Note: the PDK is modified. The flow below ran on IHP SG13G2 with a modified .lib file, in which the cells' delays, pin capacitances and power were randomly rescaled. The results are therefore not those of the original IHP SG13G2. The other PDK files (.lef, .gds, wire RC) are unchanged.

===== src/rtl/hazard_unit.sv =====
// hazard_unit
// Hazard detection and stall control for the 5-stage pipeline. It covers the
// cases the bypass network cannot: load-use, decode-stage branch/jr operand
// hazards, and occupancy of HI/LO by the iterative mult/div unit. Any hazard
// freezes F/D (StallF, StallD) and bubbles E (FlushE).
//
// Ports:
//   clk, reset                 clock, synchronous active-high reset
//   RegisterRsD/RtD            sources of the instruction in D
//   WriteRegE/M, RegWriteE     destinations in E/M, E writes the register file
//   MemtoRegE/M                E/M instruction is a load
//   BranchD, JrD               D holds a branch (Rs, Rt) / jr (Rs only)
//   HiLoReadD, MulDivD         D holds mfhi/mflo / mult/div
//   MulDivStartE, MulDivOpE    mult/div issue in E, 0 = mult, 1 = div
//   StallF, StallD, FlushE     combinational stall/flush controls
//   MulDivBusy, MulDivDone     unit occupied / HI/LO written this cycle
//   StallCycles                count of stalled cycles (perf build only)
//
// Optional feature: define HAZARD_PERF_EN to build the StallCycles counter;
// without it StallCycles is tied to zero.
module hazard_unit #(
  parameter int MULT_CYCLES = 4,
  parameter int DIV_CYCLES  = 32
) (
  input  logic        clk,
  input  logic        reset,
  input  logic [4:0]  RegisterRsD,
  input  logic [4:0]  RegisterRtD,
  input  logic [4:0]  WriteRegE,
  input  logic [4:0]  WriteRegM,
  input  logic        RegWriteE,
  input  logic        MemtoRegE,
  input  logic        MemtoRegM,
  input  logic        BranchD,
  input  logic        JrD,
  input  logic        HiLoReadD,
  input  logic        MulDivD,
  input  logic        MulDivStartE,
  input  logic        MulDivOpE,
  output logic        StallF,
  output logic        StallD,
  output logic        FlushE,
  output logic        MulDivBusy,
  output logic        MulDivDone,
  output logic [31:0] StallCycles
);

  typedef enum logic [1:0] {
    IDLE = 2'd0,
    BUSY = 2'd1,
    DONE = 2'd2
  } state_e;

  localparam logic [5:0] MULT_LOAD = 6'(MULT_CYCLES - 1);
  localparam logic [5:0] DIV_LOAD  = 6'(DIV_CYCLES - 1);

  state_e     state_q, state_d;
  logic [5:0] cnt_q, cnt_d;
  logic       stall_s;

  // A jr reads only Rs, so Rt must not create a false dependency for it.
  function automatic logic src_match(input logic [4:0] r, input logic [4:0] rs,
                                     input logic [4:0] rt, input logic rs_only);
    logic hit;
    if (r == 5'd0) begin
      hit = 1'b0;
    end else if (rs_only) begin
      hit = (r == rs);
    end else begin
      hit = (r == rs) || (r == rt);
    end
    return hit;
  endfunction

  // Mult/div state and counter registers.
  always_ff @(posedge clk) begin
    if (reset) begin
      state_q <= IDLE;
      cnt_q   <= 6'd0;
    end else begin
      state_q <= state_d;
      cnt_q   <= cnt_d;
    end
  end

  // Next-state logic; a start outside IDLE is ignored.
  always_comb begin
    state_d = state_q;
    cnt_d   = cnt_q;
    case (state_q)
      IDLE: begin
        if (MulDivStartE) begin
          state_d = BUSY;
          cnt_d   = MulDivOpE ? DIV_LOAD : MULT_LOAD;
        end else begin
          state_d = IDLE;
        end
      end
      BUSY: begin
        if (cnt_q != 6'd0) begin
          cnt_d = cnt_q - 6'd1;
        end else begin
          state_d = DONE;
        end
      end
      DONE: begin
        state_d = IDLE;
      end
      default: begin
        state_d = IDLE;
        cnt_d   = 6'd0;
      end
    endcase
  end

  // Hazard detection and output decode; everything is forced low during reset.
  always_comb begin
    logic rs_only, lw, br, md;
    rs_only = JrD && !BranchD;
    lw = MemtoRegE && RegWriteE &&
         src_match(WriteRegE, RegisterRsD, RegisterRtD, rs_only);
    br = (BranchD || JrD) &&
         ((RegWriteE && src_match(WriteRegE, RegisterRsD, RegisterRtD, rs_only)) ||
          (MemtoRegM && src_match(WriteRegM, RegisterRsD, RegisterRtD, rs_only)));
    md = (HiLoReadD || MulDivD) && ((state_q != IDLE) || MulDivStartE);
    if (reset) begin
      stall_s    = 1'b0;
      MulDivBusy = 1'b0;
      MulDivDone = 1'b0;
    end else begin
      stall_s    = lw || br || md;
      MulDivBusy = (state_q != IDLE);
      MulDivDone = (state_q == DONE);
    end
    StallF = stall_s;
    StallD = stall_s;
    FlushE = stall_s;
  end

`ifdef HAZARD_PERF_EN
  logic [31:0] perf_q, perf_d;

  // Stall-cycle counter increment, wraps naturally at 2^32.
  always_comb begin
    if (stall_s) begin
      perf_d = perf_q + 32'd1;
    end else begin
      perf_d = perf_q;
    end
  end

  // Stall-cycle counter register.
  always_ff @(posedge clk) begin
    if (reset) begin
      perf_q <= 32'd0;
    end else begin
      perf_q <= perf_d;
    end
  end

  assign StallCycles = perf_q;
`else
  assign StallCycles = 32'd0;
`endif

endmodule

===== config.mk =====
export PLATFORM = ihp-sg13g2
export DESIGN_NAME = hazard_unit
export DESIGN_NICKNAME = d
export VERILOG_FILES = /design/src/rtl/hazard_unit.sv
export SDC_FILE = /design/constraint.sdc
export NUM_CORES = 1
export LEC_CHECK = 0
export CORE_AREA = 18 18 81 84
export CTS_CLUSTER_DIAMETER = 120
export DETAILED_ROUTE_END_ITERATION = 10
export DIE_AREA = 0 0 99 102
export DONT_BUFFER_PORTS = 1
export LIB_FILES = /design/modified/sg13g2_stdcell_typ_1p20V_25C.lib
export PLACE_DENSITY_LB_ADDON = 0.05
export SLEW_MARGIN = 20
export SYNTH_ARGS = -nofsm -noshare
export SYNTH_HDL_FRONTEND = slang
export SYNTH_SLANG_ARGS = --single-unit

===== constraint.sdc =====
create_clock -name clk -period 0.85 [get_ports clk]
set_input_delay 0.17 -clock clk [delete_from_list [all_inputs] [get_ports clk]]
set_output_delay 0.17 -clock clk [all_outputs]
set_load 0.01 [all_outputs]

===== ihp-sg13g2_excerpts/config.mk =====
# From ihp-sg13g2/config.mk (excerpt)
# The design's config.mk overrides what is set with ?=.
export DONT_USE_CELLS += \
sg13g2_lgcp_1 \
sg13g2_sighold \
sg13g2_slgcp_1 \
sg13g2_dfrbp_2
export MIN_ROUTING_LAYER    ?= Metal2
export MAX_ROUTING_LAYER    ?= Metal5

===== ihp-sg13g2_excerpts/tech.lef =====
# From ihp-sg13g2/lef/sg13g2_tech.lef (excerpt)
LAYER Metal2
  TYPE ROUTING ;
  DIRECTION VERTICAL ;
  PITCH 0.48 ;
  WIDTH 0.20 ;
END Metal2
LAYER Metal3
  TYPE ROUTING ;
  DIRECTION HORIZONTAL ;
  PITCH 0.42 ;
  WIDTH 0.20 ;
END Metal3
LAYER Metal4
  TYPE ROUTING ;
  DIRECTION VERTICAL ;
  PITCH 0.48 ;
  WIDTH 0.20 ;
END Metal4
LAYER Metal5
  TYPE ROUTING ;
  DIRECTION HORIZONTAL ;
  PITCH 0.42 ;
  WIDTH 0.20 ;
END Metal5
# From ihp-sg13g2/lef/sg13g2_stdcell.lef (excerpt)
SITE CoreSite
  CLASS CORE ;
  SIZE 0.48 BY 3.78 ;
END CoreSite

===== ihp-sg13g2_excerpts/setRC.tcl =====
# From ihp-sg13g2/setRC.tcl (excerpt)
# kohm/um and pF/um, for estimates until the routed wires are extracted.
set_layer_rc -layer Metal2 -resistance 2.53519E-03 -capacitance 1.69121E-04
set_layer_rc -layer Metal3 -resistance 1.54329E-03 -capacitance 1.82832E-04
set_layer_rc -layer Metal4 -resistance 6.31424E-04 -capacitance 1.66454E-04
set_layer_rc -layer Metal5 -resistance 6.84051E-04 -capacitance 8.57431E-05
set_wire_rc -signal -resistance 2.07259E-03 -capacitance 1.73072E-04
set_wire_rc -clock -resistance 2.48603E-03 -capacitance 1.44812E-04

===== ihp-sg13g2_excerpts/modified/cells.lib =====
/* Modified .lib (not the original IHP SG13G2 values) */
/* Excerpt of the modified library that the flow read. Cells: for some kinds of gate, the type with
   the most instances after synthesis of the first run. Some cells of the worst setup path after
   synthesis of the first run are included. Some of that path's arcs have their delay table, with
   only the index points near the path's slews and loads. Of an arc's conditions, only those that
   set its delay on the path are kept. The other tables are samples, cut to their first index
   points. Other cells, attributes and tables are omitted. */
/* /design/modified/sg13g2_stdcell_typ_1p20V_25C.lib (modified) */
library (sg13g2_stdcell_typ_1p20V_25C) {
  delay_model : table_lookup;
  capacitive_load_unit (1,pf);
  leakage_power_unit : "1pW";
  time_unit : "1ns";
  voltage_unit : "1V";
  nom_voltage : 1.2;
  power_lut_template (POWER_7x7ds1) {
    variable_1 : input_transition_time;
    variable_2 : total_output_net_capacitance;
  }
  lu_table_template (TIMING_DELAY_7x7ds1) {
    variable_1 : input_net_transition;
    variable_2 : total_output_net_capacitance;
  }
  power_lut_template (passive_POWER_7x1ds1) {
    variable_1 : input_transition_time;
  }
  cell (sg13g2_a21oi_1) {
    area : 9.072;
    cell_leakage_power : 326.259;
    pin (Y) {
      direction : "output";
      function : "!((A1*A2)+B1)";
      max_capacitance : 0.3;
      timing () {
        related_pin : "A1";
        timing_sense : negative_unate;
        timing_type : combinational;
        cell_rise (TIMING_DELAY_7x7ds1) {
          index_1 ("0.0186, 0.0966, 0.174");
          index_2 ("0.001, 0.0234, 0.039");
          values ( \
            "0.03659, 0.139388, 0.209614", \
            "0.0566653, 0.164706, 0.235263", \
            "0.0676545, 0.185993, 0.257447" \
          );
        }
      }
    }
    pin (A1) {
      direction : "input";
      capacitance : 0.00262211;
    }
    pin (A2) {
      direction : "input";
      capacitance : 0.00265306;
    }
    pin (B1) {
      direction : "input";
      capacitance : 0.00250411;
    }
  }
  cell (sg13g2_buf_1) {
    area : 7.2576;
    cell_leakage_power : 146.722;
    pin (X) {
      direction : "output";
      function : "A";
      max_capacitance : 0.3;
      timing () {
        related_pin : "A";
        timing_sense : positive_unate;
        timing_type : combinational;
        cell_fall (TIMING_DELAY_7x7ds1) {
          index_1 ("0.0186, 0.0966, 0.174");
          index_2 ("0.001, 0.0234");
          values ( \
            "0.0252952, 0.0517877", \
            "0.041031, 0.0682253", \
            "0.0506021, 0.0784627" \
          );
        }
      }
      internal_power () {
        related_pin : "A";
        rise_power (POWER_7x7ds1) {
          index_1 ("0.0186, 0.0966, 0.174");
          index_2 ("0.001, 0.0234, 0.039");
          values ( \
            "0.00588585, 0.00630815, 0.00629731", \
            "0.00560634, 0.00595248, 0.00603159", \
            "0.00564547, 0.0058994, 0.00590828" \
          );
        }
      }
    }
    pin (A) {
      direction : "input";
      capacitance : 0.00181071;
    }
  }
  cell (sg13g2_dfrbpq_1) {
    area : 48.9888;
    cell_leakage_power : 1169.08;
    pin (Q) {
      direction : "output";
      function : "IQ";
      max_capacitance : 0.3;
      timing () {
        related_pin : "CLK";
        timing_sense : non_unate;
        timing_type : rising_edge;
        cell_rise (TIMING_DELAY_7x7ds1) {
          index_1 ("0.0186, 0.0966, 0.174");
          index_2 ("0.001, 0.0234, 0.039");
          values ( \
            "0.112545, 0.15952, 0.190708", \
            "0.139596, 0.186985, 0.218256", \
            "0.158077, 0.20538, 0.236643" \
          );
        }
      }
    }
    pin (CLK) {
      direction : "input";
      capacitance : 0.00310204;
      internal_power () {
        rise_power (passive_POWER_7x1ds1) {
          index_1 ("0.0186, 0.0966");
          values ( \
            "0.0124829, 0.0120464" \
          );
        }
      }
    }
    pin (D) {
      direction : "input";
      capacitance : 0.00158997;
    }
    pin (RESET_B) {
      direction : "input";
      capacitance : 0.00569706;
    }
    ff (IQ,IQN) {
      clear : "RESET_B'";
      clocked_on : "CLK";
      next_state : "D";
    }
  }
  cell (sg13g2_inv_1) {
    area : 5.4432;
    cell_leakage_power : 85.0543;
    pin (Y) {
      direction : "output";
      function : "!(A)";
      max_capacitance : 0.3;
      timing () {
        related_pin : "A";
        timing_sense : negative_unate;
        timing_type : combinational;
        cell_rise (TIMING_DELAY_7x7ds1) {
          index_1 ("0.0186, 0.0966, 0.174");
          index_2 ("0.001, 0.0234");
          values ( \
            "0.0102824, 0.0424484", \
            "0.0199167, 0.0636895", \
            "0.0247296, 0.080515" \
          );
        }
      }
    }
    pin (A) {
      direction : "input";
      capacitance : 0.00223661;
    }
  }
  cell (sg13g2_mux2_1) {
    area : 18.144;
    cell_leakage_power : 527.165;
    pin (X) {
      direction : "output";
      function : "(!S*A0)+(S*A1)";
      max_capacitance : 0.3;
      timing () {
        related_pin : "A0";
        timing_sense : positive_unate;
        timing_type : combinational;
        cell_rise (TIMING_DELAY_7x7ds1) {
          index_1 ("0.0186, 0.0966, 0.174");
          index_2 ("0.001, 0.0234");
          values ( \
            "0.0637652, 0.120764", \
            "0.0924288, 0.149696", \
            "0.111934, 0.169922" \
          );
        }
      }
    }
    pin (A0) {
      direction : "input";
      capacitance : 0.00291958;
    }
    pin (A1) {
      direction : "input";
      capacitance : 0.00302884;
    }
    pin (S) {
      direction : "input";
      capacitance : 0.00530283;
    }
  }
  cell (sg13g2_nand3_1) {
    area : 9.072;
    cell_leakage_power : 127.29;
    pin (Y) {
      direction : "output";
      function : "!(A*B*C)";
      max_capacitance : 0.3;
      timing () {
        related_pin : "C";
        timing_sense : negative_unate;
        timing_type : combinational;
        cell_fall (TIMING_DELAY_7x7ds1) {
          index_1 ("0.0186, 0.0966");
          index_2 ("0.001, 0.0234");
          values ( \
            "0.0388627, 0.130909", \
            "0.0563672, 0.152159" \
          );
        }
      }
    }
    pin (A) {
      direction : "input";
      capacitance : 0.00264939;
    }
    pin (B) {
      direction : "input";
      capacitance : 0.00276873;
    }
    pin (C) {
      direction : "input";
      capacitance : 0.00274084;
    }
  }
  cell (sg13g2_nor2b_1) {
    area : 9.072;
    pin (Y) {
      direction : "output";
      function : "!(A+!B_N)";
      max_capacitance : 0.3;
      timing () {
        related_pin : "B_N";
        timing_sense : positive_unate;
        timing_type : combinational;
        cell_rise (TIMING_DELAY_7x7ds1) {
          index_1 ("0.0186, 0.0966, 0.174");
          index_2 ("0.001, 0.0234, 0.039");
          values ( \
            "0.0445722, 0.125983, 0.181656", \
            "0.065366, 0.146931, 0.202775", \
            "0.0787332, 0.16041, 0.216234" \
          );
        }
      }
    }
    pin (A) {
      direction : "input";
      capacitance : 0.00239725;
    }
    pin (B_N) {
      direction : "input";
      capacitance : 0.00185806;
    }
  }
  cell (sg13g2_nor3_1) {
    area : 9.072;
    cell_leakage_power : 236.759;
    pin (Y) {
      direction : "output";
      function : "!(A+B+C)";
      max_capacitance : 0.3;
    }
    pin (A) {
      direction : "input";
      capacitance : 0.002469;
    }
    pin (B) {
      direction : "input";
      capacitance : 0.00247825;
    }
    pin (C) {
      direction : "input";
      capacitance : 0.00237698;
    }
  }
  cell (sg13g2_nor4_1) {
    area : 10.8864;
    pin (Y) {
      direction : "output";
      function : "!(A+B+C+D)";
      max_capacitance : 0.3;
      timing () {
        related_pin : "A";
        timing_sense : negative_unate;
        timing_type : combinational;
        cell_rise (TIMING_DELAY_7x7ds1) {
          index_1 ("0.0186, 0.0966");
          index_2 ("0.001, 0.0234");
          values ( \
            "0.0718394, 0.237213", \
            "0.0875198, 0.253377" \
          );
        }
      }
      timing () {
        related_pin : "D";
        timing_sense : negative_unate;
        timing_type : combinational;
        cell_fall (TIMING_DELAY_7x7ds1) {
          index_1 ("0.0186, 0.0966");
          index_2 ("0.001, 0.0234");
          values ( \
            "0.015781, 0.0475751", \
            "0.0317085, 0.0765905" \
          );
        }
      }
    }
    pin (A) {
      direction : "input";
      capacitance : 0.00244913;
    }
    pin (B) {
      direction : "input";
      capacitance : 0.00246246;
    }
    pin (C) {
      direction : "input";
      capacitance : 0.00243731;
    }
    pin (D) {
      direction : "input";
      capacitance : 0.00232272;
    }
  }
  cell (sg13g2_o21ai_1) {
    area : 9.072;
    cell_leakage_power : 234.284;
    pin (Y) {
      direction : "output";
      function : "!((A1+A2)*B1)";
      max_capacitance : 0.3;
      timing () {
        related_pin : "B1";
        timing_sense : negative_unate;
        timing_type : combinational;
        when : "(!A1 * A2)";
        cell_rise (TIMING_DELAY_7x7ds1) {
          index_1 ("0.0186, 0.0966");
          index_2 ("0.001, 0.0234, 0.039");
          values ( \
            "0.0222796, 0.0882835, 0.132728", \
            "0.0424932, 0.125168, 0.170579" \
          );
        }
      }
    }
    pin (A1) {
      direction : "input";
      capacitance : 0.00323669;
    }
    pin (A2) {
      direction : "input";
      capacitance : 0.00320698;
    }
    pin (B1) {
      direction : "input";
      capacitance : 0.00308124;
    }
  }
  cell (sg13g2_or2_1) {
    area : 9.072;
    cell_leakage_power : 155.108;
    pin (X) {
      direction : "output";
      function : "(A+B)";
      max_capacitance : 0.3;
      timing () {
        related_pin : "A";
        timing_sense : positive_unate;
        timing_type : combinational;
        cell_rise (TIMING_DELAY_7x7ds1) {
          index_1 ("0.0186, 0.0966, 0.174");
          index_2 ("0.001, 0.0234");
          values ( \
            "0.0479117, 0.10399", \
            "0.0795008, 0.136024", \
            "0.0998725, 0.157134" \
          );
        }
      }
    }
    pin (A) {
      direction : "input";
      capacitance : 0.00195031;
    }
    pin (B) {
      direction : "input";
      capacitance : 0.00181472;
    }
  }
  cell (sg13g2_tiehi) {
    area : 7.2576;
    cell_leakage_power : 108.003;
    pin (L_HI) {
      direction : "output";
      function : "1";
    }
  }
  cell (sg13g2_xnor2_1) {
    area : 14.5152;
    cell_leakage_power : 555.086;
    pin (Y) {
      direction : "output";
      function : "!(A^B)";
      max_capacitance : 0.3;
      timing () {
        related_pin : "A";
        timing_sense : non_unate;
        timing_type : combinational;
        cell_rise (TIMING_DELAY_7x7ds1) {
          index_1 ("0.0186, 0.0966, 0.174");
          index_2 ("0.001, 0.0234, 0.039");
          values ( \
            "0.0266541, 0.0913434, 0.13541", \
            "0.0401495, 0.107106, 0.151351", \
            "0.0485331, 0.12072, 0.165347" \
          );
        }
      }
      internal_power () {
        related_pin : "B";
        rise_power (POWER_7x7ds1) {
          index_1 ("0.0186, 0.0966");
          index_2 ("0.001, 0.0234, 0.039");
          values ( \
            "0.0155911, 0.0155263, 0.0151726", \
            "0.0149302, 0.0152392, 0.0151641" \
          );
        }
      }
    }
    pin (A) {
      direction : "input";
      capacitance : 0.00528448;
    }
    pin (B) {
      direction : "input";
      capacitance : 0.00478301;
    }
  }
}

# results with the modified .lib
# Cells and area after synthesis of the first run, for the excerpt's cell types
# synth_cells_by_type
cell	n	area_um2
buf_1	34	246.8
xnor2_1	14	203.2
nor3_1	9	81.6
dfrbpq_1	8	391.9
a21oi_1	8	72.6
o21ai_1	7	63.5
inv_1	6	32.7
nand3_1	5	45.4
nor4_1	4	43.5
nor2b_1	4	36.3
or2_1	2	18.1
mux2_1	1	18.1
tiehi	1	7.3
types not in the excerpt (16)	36	406.4
all cells	139	1667.4

# Cell delays on the worst setup path before layout of the first run
# No wires, ideal clock.
# synth_launch
path_kind	input-to-output
input_arrival_ns	0.1700
# synth_path_arcs
cell	arc	edges	input_slew_ns	fanout	output_load_pF	arc_delay_ns	t_out_ns
nor4_1	A->Y	fall->rise	0.0000	1	0.0019	0.0746	0.2446
nor2b_1	B_N->Y	rise->rise	0.0588	1	0.0024	0.0604	0.3050
nor4_1	D->Y	rise->fall	0.0245	1	0.0030	0.0199	0.3249
o21ai_1	B1->Y	fall->rise	0.0168	1	0.0028	0.0272	0.3522
nand3_1	C->Y	rise->fall	0.0552	3	0.0136	0.0997	0.4519
buf_1	A->X	fall->fall	0.0930	1	0.0100	0.0512	0.5031
# synth_capture
t_arrival_ns	0.5031
required_ns	0.6800
setup_slack_ns	0.1769

# results with the modified .lib
==> results.json, run 1 <==
{
  "r2r_setup_slack_ns": 0.17,
  "grt_max_degree": 14,
  "timing.hold.ws_ns": 0.1376,
  "power.switching_uw": 243.1,
  "maxSlewViolCount": 0,
  "cts_tree": "built",
  "worst_slack_ns": 0.1624,
  "maxSlewHeadroom": 0.9419,
  "period_share": 0.8089,
  "status": "complete, no violations",
  "min_period_ns": 0.6876,
  "cts_buffers": 3,
  "seqPwrFrac": 0.590,
  "dpl-instance-area_sq_um": 1673,
  "total_power_mw": 1.098,
  "pwr-share-comb": 0.269,
  "ant_nets": 0,
  "power_leakage_nw": 274.2,
  "grt_pass1_vias": 805,
  "critical_path.endpoint_type": "output pin",
  "cts_sinks": 8,
  "required_ns": 0.68,
  "dieWidth_um": 99,
  "postCtsSetupRepairBufs": 0,
  "worst_hold_path_type": "input pin to flip-flop",
  "place_ws_ns": 0.1387,
  "synth_commonest_cells": "34 x buf_1, 14 x xnor2_1, 9 x nor3_1",
  "power.internal_uw": 854.8,
  "cts_root_buf": "buf_2",
  "grt_setup_unrepaired": "false",
  "powerDensity_nw_per_um2": 646.0,
  "grt_use_total": 0.05058,
  "io-pin-count": 68,
  "layout-drive-gt1-share": 0.04795,
  "clockBufferDepth": 2,
  "routed_wl_um": 3617,
  "clk_latency_ns": 0.07,
  "yosys_warnings": 1,
  "synth_area_leaders": "dfrbpq_1 24%, buf_1 15%, xnor2_1 12%",
  "p_clk_frac": 0.141,
  "first_pass_iters": 5,
  "syn_area_sq_um": 1667,
  "synth_seq_cells": 8,
  "vias": 745,
  "drc_errors": 0,
  "cts_resized": 0,
  "clk_pin_slew_worst_paths_ns": 0.03,
  "final_nets": 179,
  "hpwl_um": 3199,
  "fill_cells": 275,
  "cp.arrival_ns": 0.52,
  "critPathKind": "input pin to output pin",
  "drv_fanout": 0,
  "port_buffers": 0,
  "insertedDiodeCount": 0,
  "final-setup-viol-count": 0,
  "fmax_mhz": 1454,
  "overflow": 0,
  "areaGrowthSynthToFinish_pct": 1.958,
  "ys_types": 29,
  "synth_cells": 139,
  "hold_violations": 0,
  "fin_skew_ns": 0.002692,
  "ctsHoldBuffers": 0,
  "synth_most_common_cell": "buf_1",
  "rows": 17,
  "tightestPinTransition_ns": 0.1456,
  "drv_cap": 0,
  "seq_area_frac_synth": 0.2350,
  "die_height_um": 102,
  "swShare": 0.2214,
  "drtIter0Drc": 37,
  "start_util": 0.4158,
  "fin_area_sq_um": 1700,
  "viasPerCell": 5.103,
  "gp_congestion": 0.6262,
  "htree_num_levels": 1,
  "fin_setup_tns_ns": 0,
  "synth_top_cell_by_area": "dfrbpq_1",
  "wl_per_cell_um": 24.77,
  "grt_pass1_wl_um": 5472,
  "syn_area_per_cell_sq_um": 12.00,
  "synth_top_area_frac": 0.2350,
  "core_area_sq_um": 4010,
  "synth_ff_type": "dfrbpq_1",
  "peakVddDrop_uv": 4513,
  "start_kind": "input pin",
  "critPathMaxFanout": 3,
  "antenna_found_initial": 0,
  "tap_cells": 0,
  "dieArea_sq_um": 10100
}
-- critical path, cell delays in order --
cell	delay [ns]
xnor2_1	0.04
nand4_1	0.08
nor3_1	0.07
o21ai_1	0.06
nand3_1	0.03
buf_1	0.07
-- per-stage QoR --
stage | cells | util
5_1_grt | 146 | 0.4240
2_1_floorplan | 177 | -
3_3_place_gp | 143 | 0.4172
3_5_place_dp | 143 | 0.4172
6_report | 146 | 0.4240
4_1_cts | 146 | 0.4240
-- layer usage --
metal	vias to the layer above	GRT usage	wire length [um]
Metal1	411	-	-
Metal2	310	0.1326	1955
Metal3	24	0.07358	1523
Metal4	0	0.002351	138
Metal5	-	0	0
-- cell families (layout without fill, tap and decap cells) --
kind of cell / count (synthesis) / after routing / synth area share
simple gates: 43 / 43 / 0.2416
buf+inv: 43 / 12 / 0.1948
compound gates: 22 / 22 / 0.1349
xor+xnor: 20 / 20 / 0.1741
flops: 8 / 8 / 0.2350
other cells: 2 / 40 / 0.008706
mux: 1 / 1 / 0.01088
-- state kept, by name (all words and copies together) (netlist names) --
signal   cells
cnt_q        6
state_q      2
-- final timing paths --
check,startpoint,cells past startpoint,end
setup / recovery,WriteRegM[0],6,StallD
hold / removal,reset,1,cnt_q[4]
setup reg to reg,cnt_q[0],4,cnt_q[0]
hold reg to reg,cnt_q[5],2,cnt_q[5]
-- power by group through the flow --
stage / Clock [mW] / Combinational (mW) / Sequential (mW)
floorplan: 0 / 0.297 / 0.644
global placement: 0 / 0.284 / 0.652
detailed placement: 0 / 0.285 / 0.652
CTS: 0.161 / 0.287 / 0.647
global route: 0.179 / 0.325 / 0.652
finish: 0.155 / 0.295 / 0.648
-- cell usage in the layout, fill, tap and decap left out, drive strengths merged --
cell type,count
a21o,3
nor2,6
dfrbpq,8
xnor2,14
xor2,6
o21ai,7
buf,5
tiehi,8
nor2b,4
inv,7
or3,1
tielo,32
a221oi,1
mux2,1
or2,2
a22oi,2
nand4,2
nand2b,4
a21oi,9
nor3,9
nor4,5
nand3,5
nand2,5
-- cell type report --
type / instances / area [sq um] / share of cell area
Sequential cell: 8 / 391.9 / 0.2305
Clock buffer: 3 / 27.22 / 0.01601
Inverter: 7 / 39.92 / 0.02348
Multi-Input combinational cell: 86 / 936.2 / 0.5507
Timing Repair Buffer: 2 / 14.52 / 0.008538
Tie cell: 40 / 290.3 / 0.1708
No activity file was read; power rests on OpenSTA's default activity.
==> run 2: changes to the inputs <==
Clock period 0.85 ns to 0.8 ns, I/O delays scaled along.
# results with the modified .lib
==> run 2 against run 1 <==
Against the previous run: cell area stayed put; global-route usage shrank 0.094 points; combinational power increased by 5%; register-to-register slack lost 0.05 ns; worst setup slack got worse by 0.038 ns; sequential share of layout area unchanged; utilization did not move; flip-flop and latch count unchanged; die area unchanged; clock skew barely moved; critical path type is now flip-flop to flip-flop.
==> results.json, run 2 (synthesis gave the netlist of run 1 again) <==
{
  "drc_errors": 0,
  "ctsHoldBuffers": 0,
  "cts_buffers": 3,
  "holdPathEnd": "cnt_q[4]",
  "core_area_sq_um": 4010,
  "fin_skew_ns": 0.002257,
  "path_buf_inv": 0,
  "final-setup-viol-count": 0,
  "tap_cells": 0,
  "cts_tree": "built",
  "ant_nets": 0,
  "routed_wl_um": 3579,
  "maxSlewViolCount": 0,
  "grt_use_total": 0.04965,
  "dieArea_sq_um": 10100,
  "grt_setup_unrepaired": "false",
  "critPathMaxFanout": 7,
  "cp_num_cells": 4,
  "min_period_ns": 0.6759,
  "p_clk_frac": 0.144,
  "start_kind": "flip-flop",
  "path_delay_family": "simple AND/OR/NAND/NOR gates",
  "grt_max_degree": 14,
  "cts_resized": 0,
  "htree_num_levels": 1,
  "layout-drive-gt1-share": 0.04795,
  "rows": 17,
  "postCtsSetupRepairBufs": 0,
  "timing.rr.end": "cnt_q[0]",
  "period_share": 0.8449,
  "tightestPinTransition_ns": 0.1485,
  "maxSlewHeadroom": 0.9408,
  "hold_violations": 0,
  "fmax_mhz": 1479,
  "layout_common_cells": "32 x tielo, 14 x xnor2_1, 9 x nor3_1",
  "first_pass_iters": 4,
  "min_from": "reset",
  "io-pin-count": 68,
  "rr_startpoint": "cnt_q[0]",
  "clockBufferDepth": 2,
  "critical_path.endpoint_type": "flip-flop",
  "critPathKind": "flip-flop to flip-flop",
  "hpwl_um": 3187,
  "worst_hold_path_type": "input pin to flip-flop",
  "largest_register_ffs": 6,
  "reg_top3": "cnt_q: 6 flops, state_q: 2 flops",
  "pwr-share-comb": 0.266,
  "final_nets": 179,
  "grt_pass1_vias": 771,
  "wl_per_cell_um": 24.51,
  "cp.arrival_ns": 0.66,
  "die_height_um": 102,
  "fin_util": 0.4240,
  "slowest_delay_ns": 0.16,
  "reg2reg_depth": 4,
  "swShare": 0.2226,
  "dieWidth_um": 99,
  "grt_pass1_wl_um": 5356,
  "clk_pin_slew_worst_paths_ns": 0.03,
  "port_buffers": 0,
  "drtIter0Drc": 72,
  "status": "complete, no violations",
  "critPathSlowestCell": "dfrbpq_1",
  "gp_congestion": 0.6282,
  "powerDensity_nw_per_um2": 687.4,
  "cts_sinks": 8,
  "power_leakage_nw": 275.7,
  "peakVddDrop_uv": 2153,
  "layout.cells.most_common": "tielo",
  "start_util": 0.4158,
  "viasPerCell": 5.068,
  "required_ns": 0.79,
  "seqPwrFrac": 0.590,
  "cts_root_buf": "buf_2",
  "power.switching_uw": 260.1,
  "antenna_found_initial": 0,
  "top_register": "cnt_q",
  "crit_path_cell_trace": "nor4_2, a21oi_2, mux2_1, nor2b_1",
  "fin_setup_tns_ns": 0,
  "power.internal_uw": 908.3,
  "holdPathStages": 1,
  "vias": 740,
  "overflow": 0,
  "clk_latency_ns": 0.07,
  "r2r_setup_slack_ns": 0.12,
  "drv_fanout": 0,
  "areaGrowthSynthToFinish_pct": 1.958,
  "drv_cap": 0,
  "insertedDiodeCount": 0
}
## run 2: cell counts in the layout (fill, tap and decap cells not counted)
No cell type changed its count.
## run 2: metal layers
layer   track usage  share of wire  routed length [um]  vias up
Metal5            0              0                   0        -
Metal2       0.1321           0.55                1980      311
Metal1            -              -                   -      410
Metal3      0.07246           0.42                1496       19
Metal4            0          0.028                 102        0
## run 2: worst max-delay path by stage
stage / start / to / slack, ns
4_1_cts: WriteRegE[2] / StallD / 0.12
3_3_place_gp: RegisterRsD[3] / StallD / 0.13
5_1_grt: cnt_q[0] / cnt_q[0] / 0.06
2_1_floorplan: WriteRegM[4] / StallD / 0.15
3_5_place_dp: WriteRegM[0] / StallD / 0.12
6_report: cnt_q[0] / cnt_q[0] / 0.12
## run 2: power by group through the flow
stage / combinational (mW) / clock [mW] / sequential (mW)
after detailed placement: 0.302 / 0 / 0.693
after global placement: 0.302 / 0 / 0.693
after global routing: 0.344 / 0.197 / 0.693
after CTS: 0.304 / 0.176 / 0.688
after floorplan: 0.315 / 0 / 0.684
final: 0.311 / 0.169 / 0.689
## run 2: area by class of cell
cell class | count | area [sq um]
fill | 271 | 2310
tie | 40 | 290.3
timing repair buffer | 2 | 14.52
sequential | 8 | 391.9
inverter | 7 | 39.92
multi-input combinational | 86 | 936.2
clock buffer | 3 | 27.22
## run 2: through the flow
stage / instance area [sq um] / hold slack, ns / worst slack (ns) / power [mW] / cells
3_5_place_dp: 1673 / 0.1951 / 0.1227 / 0.9948 / 143
6_report: 1700 / 0.1249 / 0.1241 / 1.169 / 146
2_1_floorplan: 1943 / 0.1807 / 0.1469 / 0.9991 / 177
5_1_grt: 1700 / 0.1240 / 0.05922 / 1.234 / 146
4_1_cts: 1700 / 0.1261 / 0.1194 / 1.168 / 146
3_3_place_gp: 1673 / 0.1943 / 0.1267 / 0.9952 / 143
## run 2: worst reg2reg max path, stage delays in order, from the launching register on
cell and delay (ns):
dfrbpq_1 0.16, nor4_2 0.16, a21oi_2 0.10, mux2_1 0.12, nor2b_1 0.05
